**src/rtl/serial_add_sub_pkg.sv**
```systemverilog
`timescale 1ns/1ps
`default_nettype none
// ============================================================================
// Module   : serial_add_sub_pkg
// Brief    : Shared state encoding and default width for the bit-serial
//            adder/subtractor.
// Revision : 1.0 - initial release
// ============================================================================
package serial_add_sub_pkg;

  localparam int DEFAULT_WIDTH = 8;

  localparam logic [1:0] IDLE = 2'd0;
  localparam logic [1:0] RUN  = 2'd1;
  localparam logic [1:0] DONE = 2'd2;

  typedef enum logic [1:0] {
    ST_IDLE = IDLE,
    ST_RUN  = RUN,
    ST_DONE = DONE
  } state_t;

endpackage
`default_nettype wire

```
**src/rtl/serial_add_sub_cell.sv**
```systemverilog
`timescale 1ns/1ps
`default_nettype none
// ============================================================================
// Module   : full_add_sub_cell
// Brief    : Combinational 1-bit add/subtract cell. b is inverted internally
//            when sub=1, so callers pass raw operand bits.
// Revision : 1.0 - initial release
// ============================================================================
module full_add_sub_cell (
  input  logic a,
  input  logic b,
  input  logic sub,
  input  logic cin,
  output logic s,
  output logic cout
);

  logic w_b_eff;

  assign w_b_eff = b ^ sub;
  assign s       = a ^ w_b_eff ^ cin;
  assign cout    = (a & w_b_eff) | (a & cin) | (w_b_eff & cin);

endmodule
`default_nettype wire

```
**src/rtl/serial_add_sub.sv**
```systemverilog
`timescale 1ns/1ps
`default_nettype none
// ============================================================================
// Module   : serial_add_sub
// Brief    : Bit-serial two's-complement adder/subtractor. Operands are
//            shifted LSB-first through one 1-bit cell; the result, final
//            carry and signed overflow are published together on completion.
// Revision : 1.0 - initial release
// ============================================================================
module serial_add_sub
  import serial_add_sub_pkg::*;
#(
  parameter int WIDTH = DEFAULT_WIDTH
) (
  input  logic             clk,
  input  logic             rst,
  input  logic             start,
  input  logic             sub,
  input  logic [WIDTH-1:0] a,
  input  logic [WIDTH-1:0] b,
  output logic             busy,
  output logic             done,
  output logic [WIDTH-1:0] result,
  output logic             cout,
  output logic             overflow
);

  localparam int              CNT_W    = $clog2(WIDTH);
  localparam logic [CNT_W-1:0] LAST_BIT = CNT_W'(WIDTH - 1);

  state_t             r_state;
  logic [WIDTH-1:0]   r_a_sh;
  logic [WIDTH-1:0]   r_b_sh;
  logic [WIDTH-1:0]   r_sum_sh;
  logic               r_sub;
  logic               r_carry;
  logic [CNT_W-1:0]   r_cnt;

  logic               w_s;
  logic               w_c;

  full_add_sub_cell u_cell (
    .a    (r_a_sh[0]),
    .b    (r_b_sh[0]),
    .sub  (r_sub),
    .cin  (r_carry),
    .s    (w_s),
    .cout (w_c)
  );

  // Sequencer: capture operands, step one bit per clock, publish on the last bit.
  always_ff @(posedge clk) begin
    if (rst) begin
      r_state  <= ST_IDLE;
      r_a_sh   <= '0;
      r_b_sh   <= '0;
      r_sum_sh <= '0;
      r_sub    <= 1'b0;
      r_carry  <= 1'b0;
      r_cnt    <= '0;
      busy     <= 1'b0;
      done     <= 1'b0;
      result   <= '0;
      cout     <= 1'b0;
      overflow <= 1'b0;
    end else begin
      case (r_state)
        ST_IDLE, ST_DONE: begin
          // DONE behaves like IDLE for a new request, so back-to-back starts work.
          done <= 1'b0;
          if (start) begin
            r_a_sh  <= a;
            r_b_sh  <= b;
            r_sub   <= sub;
            r_carry <= sub;        // the +1 of a + ~b + 1
            r_cnt   <= '0;
            busy    <= 1'b1;
            r_state <= ST_RUN;
          end else begin
            r_state <= ST_IDLE;
          end
        end

        ST_RUN: begin
          r_carry  <= w_c;
          r_a_sh   <= r_a_sh >> 1;
          r_b_sh   <= r_b_sh >> 1;
          r_sum_sh <= {w_s, r_sum_sh[WIDTH-1:1]};
          r_cnt    <= r_cnt + CNT_W'(1);
          if (r_cnt == LAST_BIT) begin
            // r_carry here is the carry into the MSB, w_c the carry out of it.
            result   <= {w_s, r_sum_sh[WIDTH-1:1]};
            cout     <= w_c;
            overflow <= r_carry ^ w_c;
            busy     <= 1'b0;
            done     <= 1'b1;
            r_state  <= ST_DONE;
          end
        end

        default: begin
          busy    <= 1'b0;
          done    <= 1'b0;
          r_state <= ST_IDLE;
        end
      endcase
    end
  end

endmodule
`default_nettype wire

```
**config.mk**
```make
export PLATFORM = asap7
export DESIGN_NAME = serial_add_sub
export DESIGN_NICKNAME = d
export VERILOG_FILES = /design/src/rtl/serial_add_sub_pkg.sv /design/src/rtl/serial_add_sub_cell.sv /design/src/rtl/serial_add_sub.sv
export SDC_FILE = /design/constraint.sdc
export NUM_CORES = 1
export LEC_CHECK = 0
export ABC_AREA = 1
export ABC_CLOCK_PERIOD_IN_PS = 340
export BUFFER_PORTS_ARGS = -buffer_cell BUFx2_ASAP7_75t_R
export CAP_MARGIN = 20
export CORE_MARGIN = 1
export CORE_UTILIZATION = 62
export CORNER = BC
export CTS_CLUSTER_SIZE = 40
export DETAILED_ROUTE_END_ITERATION = 10
export GPL_TIMING_DRIVEN = 0
export PLACE_DENSITY_LB_ADDON = 0.25
export RECOVER_POWER = 25
export SYNTH_ARGS = -nofsm -noshare
export SYNTH_HDL_FRONTEND = slang
export SYNTH_SLANG_ARGS = --single-unit
```
**constraint.sdc**
```tcl
# times in ps, capacitances in fF
create_clock -name clk -period 340 [get_ports clk]
set_input_delay 85 -clock clk [delete_from_list [all_inputs] [get_ports clk]]
set_output_delay 85 -clock clk [all_outputs]
set_load 1 [all_outputs]
```
==> results of run 1 <==
-- flip-flops by register name (all words and copies together) (netlist names) --
name and flops:
result 8, r_b_sh 8, r_state 2, cout 1, done 1, r_sub 1
busy 1, r_a_sh 8, r_sum_sh 7, r_cnt 3, r_carry 1, overflow 1
-- report_power, final --
group / internal, W / switching [W]
registers: 0.000197 / 0.00000494
logic: 0.0000237 / 0.0000439
clock network: 0.0000505 / 0.0000594
total: 0.000271 / 0.000108
-- cell usage after synthesis (2+ instances only) --
library cell,number,area (um2)
INVx1,39,1.706
BUFx2,12,0.8748
XOR2x2,2,0.3208
NAND2x1,27,2.362
DFFHQNx1,42,12.25
AND3x1,2,0.1750
NOR2x1,10,0.8748
OAI21x1,12,1.400
OA21x2,5,0.5103
AO21x1,6,0.5249
AOI22x1,14,2.041
NAND3x1,7,1.123
AOI21x1,37,4.316
-- layout make-up --
class	instances	area [um2]	area share [%]
multi-input combinational	127	14.27	42.23
tap	50	1.458	4.314
timing repair buffer	30	2.187	6.471
sequential	42	12.25	36.24
buffer	14	1.094	3.236
inverter	40	1.750	5.177
clock buffer	8	0.7873	2.330
-- per-stage QoR --
stage	utilization, %	hold WS (ps)	setup slack (ps)	cell area (um2)
after floorplan	-	36.99	153.2	29.54
after global placement	71.69	38.13	127.3	33.18
after detailed placement	71.69	38.45	126.9	33.18
after CTS	73.39	37.13	148.1	33.97
after global routing	73.01	39.59	104.8	33.80
final	73.01	36.60	113.8	33.80
-- logic make-up (layout without fill, tap and decap cells) --
kind of cell | after synthesis | count (layout) | synth area share, %
AO/OA/AOI/OAI | 74 | 74 | 29.76
flip-flops | 42 | 42 | 41.46
AND/OR/NAND/NOR | 50 | 50 | 17.18
adder cells (fa/ha/maj) | 1 | 1 | 0.6910
XOR/XNOR | 2 | 2 | 1.086
buffers and inverters | 54 | 92 | 9.822
-- worst register-to-register path: stages, from the launching register on --
cell	delay [ps]
DFFHQNx1	50
NAND2x1	22
INVx1	37
NOR2x1	57
BUFx6f	29
NAND2x1	11
AOI21x1	9
-- worst paths after layout --
check,slack [ps],depth (start not counted),to
max reg2reg,114,6,r_a_sh[6]$_SDFFE_PP0P_
max,114,6,r_a_sh[6]$_SDFFE_PP0P_
min,37,1,r_sum_sh[1]$_SDFFE_PP0P_
min reg2reg,37,1,r_sum_sh[1]$_SDFFE_PP0P_
-- metal layers --
metal	global-route usage [%]	part of all wire [%]	vias up
M1	-	-	784
M2	15.91	41	938
M3	13.06	46	75
M4	2.960	8.6	20
M5	2.990	4.3	0
M6	0	0	0
M7	0	0	-
==> metrics.md, run 1 <==
| Metric | Value |
|---|---|
| Die ar. | `79.25 um2` |
| Status | `completed` |
| WL/cell | `1.344 um` |
| Max incr delay on CP | `56 ps` |
| Synthesized flop and latch total | `42` |
| Final Setup Violations | `0` |
| Total gr overflow | `0` |
| Total power | `0.0003797 W` |
| Post-CTS Setup Repair Bufs | `0` |
| Port Buffers | `30` |
| Final hold violations | `0` |
| Clk sink count | `42` |
| Worst skew pair latency | `40 ps` |
| Drt via density | `5.842` |
| M2 wire length | `170 um` |
| Vias in the first global route | `1,738` |
| Minimum clock period | `226.2 ps` |
| Start point of the critical path | `r_state[0]$_SDFFE_PP0P_` |
| Synth Instances | `223` |
| Synth Cell Area | `29.54 um2` |
| Crit-path slowest cell | `NOR2x1` |
| CP endpoint kind | `flip-flop` |
| Routed Antenna Nets | `0` |
| RSZ-0062 raised after global routing | `no` |
| Final wirelength | `418 um` |
| Worst-path fanout max | `10` |
| VDD IR max | `2392 uV` |
| Clock Pin Slew Worst Setup and Hold Paths | `28 ps` |
| WL M4 | `36 um` |
| Reg2reg start | `r_state[0]$_SDFFE_PP0P_` |
| H-tree depth | `2` |
| Tcrit/Tclk final | `66.53%` |
| Tightest Pin Transition | `85.43 ps` |
| Slew Viols, Final | `0` |
| Asr flop ratio synth | `0%` |
| Rel. slew slack | `73.30%` |
| CP startpoint kind | `flip-flop` |
| Top_reg_cell synth | `DFFHQNx1` |
| Setup Crit Path Kind | `reg -> reg` |
| Max Root-Sink Buffers | `2` |
| GRT Total Usage | `7.117%` |
| DRC viols | `0` |
| Leakage | `19.17 nW` |
| Most common cell after layout, fill and taps aside | `BUFx2` |
| Die Y | `8.902 um` |
| Hpwl dp | `325.2 um` |
| Core area | `46.29 um2` |
| Setup_tns | `0 ps` |
| Total I/O pin count | `32` |
| Cell mode on critical path | `NAND2x1` |
| Worst Min Path Start | `r_sum_sh[2]$_SDFFE_PP0P_` |
| DR iter-0 viols | `17` |
| Syn Area/Cell | `0.1325 um2` |
| Placed Cells | `303` |
| WL M3 | `193 um` |
| Commonest cells after routing, fill and taps aside | `BUFx2, DFFHQNx1, INVx1, AOI21x1, NAND2x1` |
| Synth unique cells | `21` |
| Antenna cell count | `0` |
| Final clock skew | `3.676 ps` |
| Die X | `8.902 um` |
| Number of core rows | `25` |
| Starting density of the core | `63.81%` |
| Seq/Total Area, Yosys | `41.46%` |
| Worst Hold Class | `reg -> reg` |
| Global-route wire length before repair | `713 um` |
| Share of cells above drive strength 1 | `22.99%` |
| P&R area growth vs syn | `14.41%` |
| Fmax | `4421 MHz` |
| Top delay family on crit path | `simple AND/OR/NAND/NOR gates` |
| Critical-path cell list | `NAND2x1, INVx1, NOR2x1, BUFx6f, NAND2x1, AOI21x1` |
| Post-CTS sizing | `0` |
| Hold Buf Count CTS | `0` |
| WP data required | `368 ps` |
| CTS buffer count | `5` |
| Buffers & Inverters on Critical Path | `2` |
| CP arrival | `254 ps` |
| Warnings from Yosys | `1` |
| Largest net degree at the start of global routing | `13` |
| Final Non-Filler Cells | `311` |
| Drt first pass iters | `2` |
| Nets | `281` |
| Syn nets | `244` |
| Fillers | `233` |
| Vias | `1,817` |
| Max Cap Violations | `0` |
| Power density cells | `11,230 nW/um2` |
| CTS tree | `done` |
| Root Driver | `BUFx2` |
| RD Place Congestion | `0.4932` |
(Power assumes the default switching activity.)
==> run 2: changes to the inputs <==
--- a/config.mk
+++ b/config.mk
@@ -5,12 +5,12 @@
 export SDC_FILE = /design/constraint.sdc
 export NUM_CORES = 1
 export LEC_CHECK = 0
-export ABC_AREA = 1
-export ABC_CLOCK_PERIOD_IN_PS = 340
+export ABC_AREA = 0
+export ABC_CLOCK_PERIOD_IN_PS = 200
 export BUFFER_PORTS_ARGS = -buffer_cell BUFx2_ASAP7_75t_R
 export CAP_MARGIN = 20
 export CORE_MARGIN = 1
-export CORE_UTILIZATION = 62
+export CORE_UTILIZATION = 51
 export CORNER = BC
 export CTS_CLUSTER_SIZE = 40
 export DETAILED_ROUTE_END_ITERATION = 10
==> constraint.sdc (replaced) <==
# times in ps, capacitances in fF
create_clock -name clk -period 200 [get_ports clk]
set_input_delay 50 -clock clk [delete_from_list [all_inputs] [get_ports clk]]
set_output_delay 50 -clock clk [all_outputs]
set_load 1 [all_outputs]
==> metrics.md, run 2 <==
| Metric | Value |
|---|---|
| CP arrival | `199 ps (-55 ps)` |
| Seq/Total Area, Yosys | `42.97% (+1.5 points)` |
| WP data required | `228 ps (-140 ps)` |
| Hold depth | `2 (+1)` |
| Drt first pass iters | `2 (unchanged)` |
| Hold Buf Count CTS | `0 (unchanged)` |
| Status | `completed` |
| Worst Min Path Start | `sub` |
| Reg2reg start | `r_cnt[0]$_SDFFE_PP0P_` |
| Core area | `53.93 um2 (+17%)` |
| Setup_tns | `0 ps (unchanged)` |
| Die Y | `9.475 um (+6.4%)` |
| Fillers | `308 (+32%)` |
| Rel. slew slack | `77.25% (+3.9 points)` |
| P&R area growth vs syn | `16.47%` |
| Minimum clock period | `171.3 ps (-54.96 ps)` |
| Reg2Reg Depth | `4 (-2)` |
| Yosys top cell area share | `42.97% (+1.5 points)` |
| Die ar. | `89.78 um2 (+13%)` |
| Most common cell in the netlist | `DFFHQNx1` |
| Total gr overflow | `0 (unchanged)` |
| RSZ-0062 raised after global routing | `no` |
| DRC viols | `0 (unchanged)` |
| Largest net degree at the start of global routing | `14 (+1)` |
| Number of core rows | `27 (+8.0%)` |
| Final wirelength | `526 um (+26%)` |
| Final clock skew | `4.430 ps (+0.7540 ps)` |
| H-tree depth | `2 (unchanged)` |
| Warnings from Yosys | `1 (unchanged)` |
| CTS tree | `done` |
| Total I/O pin count | `32 (unchanged)` |
| Routed Antenna Nets | `0 (unchanged)` |
| R2R Path End | `result[3]$_SDFFE_PP0P_` |
| Syn Area/Cell | `0.1404 um2 (+6.0%)` |
| Starting density of the core | `52.85% (-11 points)` |
| RD Place Congestion | `0.5282 (+7.1%)` |
| Tightest Pin Transition | `72.79 ps (-12.64 ps)` |
| Setup WS pre-CTS | `35.18 ps (-91.73 ps)` |
| Post-synth top cells | `DFFHQNx1, INVx1, OA21x2` |
| Synth Instances | `203 (-9.0%)` |
| Nets | `262 (-6.8%)` |
| VDD IR max | `4884 uV (+100%)` |
| Power density cells | `19,930 nW/um2 (+77%)` |
| Slew Viols, Final | `0 (unchanged)` |
| Leakage | `19.29 nW (+0.63%)` |
| CTS buffer count | `5 (unchanged)` |
| Drt via density | `7.061 (+21%)` |
| Die X | `9.475 um (+6.4%)` |
| Synth unique cells | `24 (+14%)` |
| Synthesized flop and latch total | `42 (unchanged)` |
| Clk sink count | `42 (unchanged)` |
| Port Buffers | `31 (+3.3%)` |
| Synth Cell Area | `28.50 um2 (-3.5%)` |
| Top_reg_cell synth | `DFFHQNx1` |
| Post-CTS Setup Repair Bufs | `0 (unchanged)` |
| Max Cap Violations | `0 (unchanged)` |
| Worst-path fanout max | `10 (unchanged)` |
| Syn nets | `224 (-8.2%)` |
| Post-synthesis cell type with the largest combined area | `DFFHQNx1` |
| Final Core Density | `61.56% (-11 points)` |
| Worst Hold Class | `in -> reg` |
| Worst Hold End | `r_sub$_SDFFE_PP0P_` |
| CP startpoint kind | `flip-flop` |
| Final Setup Violations | `0 (unchanged)` |
| Fmax | `5839 MHz (+32%)` |
| Vias in the first global route | `1,942 (+12%)` |
| GRT Total Usage | `7.574% (+0.46 points)` |
| Final hold violations | `0 (unchanged)` |
| Clock Pin Slew Worst Setup and Hold Paths | `29 ps (+2 ps)` |
| Root Driver | `BUFx2` |
| Share of cells above drive strength 1 | `45.04% (+22 points)` |
| Global-route wire length before repair | `867 um (+22%)` |
| Asr flop ratio synth | `0% (unchanged)` |
| Placed cell area | `32.34 um2 (-2.5%)` |
| WL/cell | `1.777 um (+32%)` |
| CP endpoint kind | `flip-flop` |
| Biggest regs | `r_a_sh x8, r_b_sh x8, result x8` |
| Antenna cell count | `0 (unchanged)` |
| Hpwl dp | `369.8 um (+14%)` |
| Most common cell after layout, fill and taps aside | `BUFx2` |
| Commonest cells after routing, fill and taps aside | `BUFx2, DFFHQNx1, INVx1, OA21x2, OA211x2` |
| Post-CTS sizing | `0 (unchanged)` |
| Setup Crit Path Kind | `reg -> reg` |
| PnR worst setup slack | `28.75 ps (-85.04 ps)` |
| Max Root-Sink Buffers | `2 (unchanged)` |
| Finished Cell Area | `33.20 um2 (-1.8%)` |
| Synth area leaders | `DFFHQNx1, OA211x2, OA21x2, AOI211x1, AO32x1` |
| Setup slack, reg-to-reg | `29 ps (-85 ps)` |
| Tcrit/Tclk final | `85.63% (+19 points)` |
| DR iter-0 viols | `49 (+32)` |
| Worst skew pair latency | `41 ps (about the same)` |
| Vias | `2,090 (+15%)` |
| Fin Hold WS | `27.39 ps (-9.211 ps)` |
-- run 2: cell types whose count changed in the layout (fill, tap and decap cells not counted), moves of 9 or more --
cell and change:
AND3x1 +9, AO32x1 +15, AOI211x1 +11, AOI21x1 -37
AOI22x1 -14, NAND2x1 -25, NOR2x1 -9, OA211x2 +20
OA21x2 +16, OAI21x1 -12
-- run 2: worst max path at each step --
stage	slack (ps)	startpoint	endpoint
after CTS	31	r_cnt[0]$_SDFFE_PP0P_	result[3]$_SDFFE_PP0P_
after detailed placement	35	start	r_b_sh[4]$_SDFFE_PP0P_
after global routing	26	r_cnt[0]$_SDFFE_PP0P_	result[4]$_SDFFE_PP0P_
final	29	r_cnt[0]$_SDFFE_PP0P_	result[3]$_SDFFE_PP0P_
after floorplan	45	r_sub$_SDFFE_PP0P_	overflow$_SDFFE_PP0P_
after global placement	36	start	r_a_sh[2]$_SDFFE_PP0P_
-- run 2: kinds of logic (layout without fill, tap and decap cells) --
family / after synthesis / after routing / synth area share, %
XOR/XNOR: 2 / 2 / 1.125
AO/OA/AOI/OAI: 76 / 76 / 35.19
adder cells (fa/ha/maj): 1 / 1 / 0.7161
flip-flops: 42 / 42 / 42.97
buffers and inverters: 55 / 94 / 10.84
AND/OR/NAND/NOR: 27 / 27 / 9.156
-- run 2: worst max-delay path: stages, from the launching register on --
cell and delay (ps):
DFFHQNx1 56, OR3x2 37, OR3x2 30, BUFx6f 18, AOI221x1 14
-- run 2: final cells by class --
cell class,count,area (um2),area share (%)
clock inverters,1,0.07290,0.2196
clock buffers,7,0.8311,2.503
repair buffers,31,2.260,6.807
inverters,36,1.575,4.743
plain buffers,19,1.473,4.436
multi-input cells,106,13.17,39.66
flip-flops and latches,42,12.25,36.89
well taps,54,1.575,4.743
-- run 2: stage by stage --
stage | instances | total power, W
4_1_cts | 296 | 0.0006626
3_5_place_dp | 288 | 0.0004608
5_1_grt | 296 | 0.0006765
3_3_place_gp | 288 | 0.0004600
6_report | 296 | 0.0006617
2_1_floorplan | 203 | 0.0004418
-- run 2: layer usage --
metal	global-route usage (%)	part of all wire (%)	routed length (um)	vias up
M1	-	-	-	808
M2	17.64	40	208	1137
M3	13.66	46	241	123
M4	3.191	11	56	22
M5	2.707	3.8	20	0
M6	0	0	0	0
M7	0	0	0	-
-- run 2: power breakdown --
part | internal, W | switching [W]
sequential | 0.000337 | 0.00000878
combinational | 0.0000511 | 0.0000513
clock | 0.000105 | 0.000109
total | 0.000493 | 0.000169
==> run 3: changes to the inputs <==
--- a/config.mk
+++ b/config.mk
@@ -6,17 +6,18 @@
 export NUM_CORES = 1
 export LEC_CHECK = 0
 export ABC_AREA = 0
-export ABC_CLOCK_PERIOD_IN_PS = 200
+export ABC_CLOCK_PERIOD_IN_PS = 170
 export BUFFER_PORTS_ARGS = -buffer_cell BUFx2_ASAP7_75t_R
 export CAP_MARGIN = 20
-export CORE_MARGIN = 1
-export CORE_UTILIZATION = 51
+export CORE_MARGIN = 3
+export CORE_UTILIZATION = 57
 export CORNER = BC
 export CTS_CLUSTER_SIZE = 40
 export DETAILED_ROUTE_END_ITERATION = 10
 export GPL_TIMING_DRIVEN = 0
 export PLACE_DENSITY_LB_ADDON = 0.25
 export RECOVER_POWER = 25
+export SETUP_SLACK_MARGIN = 5.0
 export SYNTH_ARGS = -nofsm -noshare
 export SYNTH_HDL_FRONTEND = slang
 export SYNTH_SLANG_ARGS = --single-unit
==> constraint.sdc (replaced) <==
# times in ps, capacitances in fF
create_clock -name clk -period 170 [get_ports clk]
set_input_delay 42.5 -clock clk [delete_from_list [all_inputs] [get_ports clk]]
set_output_delay 42.5 -clock clk [all_outputs]
set_load 1 [all_outputs]
==> metrics.md, run 3 (synthesized netlist as in run 2, its figures left out) <==
| Metric | Value |
|---|---|
| CP endpoint kind | `flip-flop` |
| Antenna cell count | `0 (unchanged)` |
| Die X | `13.07 um (+38%)` |
| Core area | `47.39 um2 (-12%)` |
| CTS tree | `done` |
| Most common cell after layout, fill and taps aside | `BUFx2` |
| Rel. slew slack | `78.96% (+1.7 points)` |
| Nets | `266 (+1.5%)` |
| Hpwl dp | `429 um (+16%)` |
| Share of power burned in registers | `46.9% (-5.4 points)` |
| Sw Ratio | `23.84% (-1.7 points)` |
| DR iter-0 viols | `48 (-2.0%)` |
| Final Setup Violations | `0 (unchanged)` |
| Setup Crit Path Kind | `reg -> reg` |
| GRT Total Usage | `4.141% (-3.4 points)` |
| Vias | `2,060 (-1.4%)` |
| Leakage | `20.35 nW (+5.5%)` |
| P&R area growth vs syn | `18.87%` |
| Port Buffers | `31 (unchanged)` |
| DRC viols | `0 (unchanged)` |
| RSZ-0062 raised after global routing | `yes` |
| Drt via density | `6.959 (-1.4%)` |
| Worst-path fanout max | `3 (-7)` |
| Starting density of the core | `60.15% (+7.3 points)` |
| CP startpoint kind | `flip-flop` |
| Largest net degree at the start of global routing | `15 (+1)` |
| Final Non-Filler Cells | `296 (unchanged)` |
| Tightest Pin Transition | `67.32 ps (-5.478 ps)` |
| Total gr overflow | `0 (unchanged)` |
| Int Power | `0.0006601 W (+34%)` |
| CTS buffer count | `5 (unchanged)` |
| Total I/O pin count | `32 (unchanged)` |
| Comb pwr share | `14.5% (-1.0 points)` |
| Vias in the first global route | `1,912 (-1.5%)` |
| Power density cells | `25,580 nW/um2 (+28%)` |
| Commonest cells after routing, fill and taps aside | `BUFx2, DFFHQNx1, INVx1, OA21x2, OA211x2` |
| Clock power frac | `38.6% (+6.3 points)` |
| Die Y | `13.07 um (+38%)` |
| Placed Cells | `284 (-1.4%)` |
| Worst Hold Class | `in -> reg` |
| Max Cap Violations | `0 (unchanged)` |
| Switching power | `0.0002067 W (+22%)` |
| Minimum clock period | `162.2 ps (-9.015 ps)` |
| Die ar. | `170.9 um2 (+90%)` |
| Worst skew pair latency | `41 ps (about the same)` |
| Status | `completed` |
| Tcrit/Tclk final | `95.43% (+9.8 points)` |
| WP data required | `203 ps (-25 ps)` |
| Slew Viols, Final | `0 (unchanged)` |
| Clk sink count | `42 (unchanged)` |
| Routed Antenna Nets | `0 (unchanged)` |
| Clock Pin Slew Worst Setup and Hold Paths | `31 ps (about the same)` |
| Global-route wire length before repair | `901 um (+3.9%)` |
| Share of cells above drive strength 1 | `47.15% (+2.1 points)` |
| CP arrival | `195 ps (-4 ps)` |
| RD Place Congestion | `0.5194 (-1.7%)` |
| H-tree depth | `2 (unchanged)` |
| Fillers | `260 (-16%)` |
| Drt first pass iters | `4 (+2)` |
| Final clock skew | `3.368 ps (-1.062 ps)` |
| Biggest regs | `r_a_sh x8, r_b_sh x8, result x8` |
| Final hold violations | `0 (unchanged)` |
| Final wirelength | `586 um (+11%)` |
| Number of core rows | `25 (-7.4%)` |
| Root Driver | `BUFx2` |
| VDD IR max | `6140 uV (+26%)` |
| Fin Hold WS | `20.95 ps (-6.435 ps)` |
| Max Root-Sink Buffers | `2 (unchanged)` |
| Setup_tns | `0 ps (unchanged)` |
| Fmax | `6164 MHz (+5.6%)` |
| WL/cell | `1.980 um (+11%)` |
-- run 3: cell count changes in the layout (fill, tap and decap cells not counted) --
cell | previous run | this run
BUFx24 | 0 | 2
BUFx12 | 2 | 0
INVx1 | 36 | 35
DFFHQNx2 | 0 | 2
INVx2 | 0 | 1
DFFHQNx1 | 42 | 40
BUFx3 | 1 | 5
-- run 3: per-stage QoR --
stage	utilization [%]	cell area, um2	power, W	setup WS [ps]
global placement	68.00	32.22	0.0005408	7.347
global route	71.51	33.88	0.0008866	3.610
floorplan	-	28.50	0.0005197	15.00
CTS	70.80	33.55	0.0008658	5.147
finish	71.51	33.88	0.0008668	7.764
detailed placement	68.00	32.22	0.0005419	7.959
-- run 3: power by group through the flow --
| stage | combinational [W] | clock [W] | sequential [W] |
|---|---|---|---|
| 6_report | 0.000126 | 0.000335 | 0.000407 |
| 5_1_grt | 0.000130 | 0.000349 | 0.000408 |
| 4_1_cts | 0.000121 | 0.000337 | 0.000407 |
| 3_5_place_dp | 0.000121 | 0 | 0.000421 |
| 3_3_place_gp | 0.000120 | 0 | 0.000421 |
| 2_1_floorplan | 0.0000997 | 0 | 0.000420 |
-- run 3: metal layers --
| metal | global-route usage [%] | wire [um] |
|---|---|---|
| M7 | 0 | 0 |
| M6 | 0 | 0 |
| M5 | 2.120 | 40 |
| M4 | 2.013 | 61 |
| M3 | 7.385 | 255 |
| M2 | 8.787 | 228 |
-- run 3: worst paths after layout --
kind | from | endpoint | slack, ps | cells past startpoint
max | r_sub$_SDFFE_PP0P_ | r_carry$_SDFFE_PP0P_ | 8 | 6
min reg2reg | result[7]$_SDFFE_PP0P_ | result[7]$_SDFFE_PP0P_ | 41 | 1
max reg2reg | r_sub$_SDFFE_PP0P_ | r_carry$_SDFFE_PP0P_ | 8 | 6
min | sub | r_sub$_SDFFE_PP0P_ | 21 | 2
-- run 3: cell type report --
class / instances / area [um2] / area share [%]
sequential: 42 / 12.28 / 36.23
buffer: 19 / 1.473 / 4.346
inverter: 36 / 1.589 / 4.690
clock inverter: 1 / 0.07290 / 0.2151
multi-input combinational: 106 / 13.17 / 38.86
tap: 50 / 1.458 / 4.303
timing repair buffer: 35 / 2.610 / 7.702
clock buffer: 7 / 1.239 / 3.657
-- run 3: repair_timing --
action                     in CTS  in global routing
setup buffers                   0                  4
pin swaps                       0                  1
cloned                          0                  0
gates resized for setup         1                  1
setup endpoints to repair       5                 10
hold buffers                    0                  0
-- run 3: critical path, cell delays in order (launching register included) --
cell	delay (ps)
DFFHQNx1	46
XOR2x2	30
FAx1	20
BUFx3	20
INVx1	5
AO32x1	17
OA21x2	16
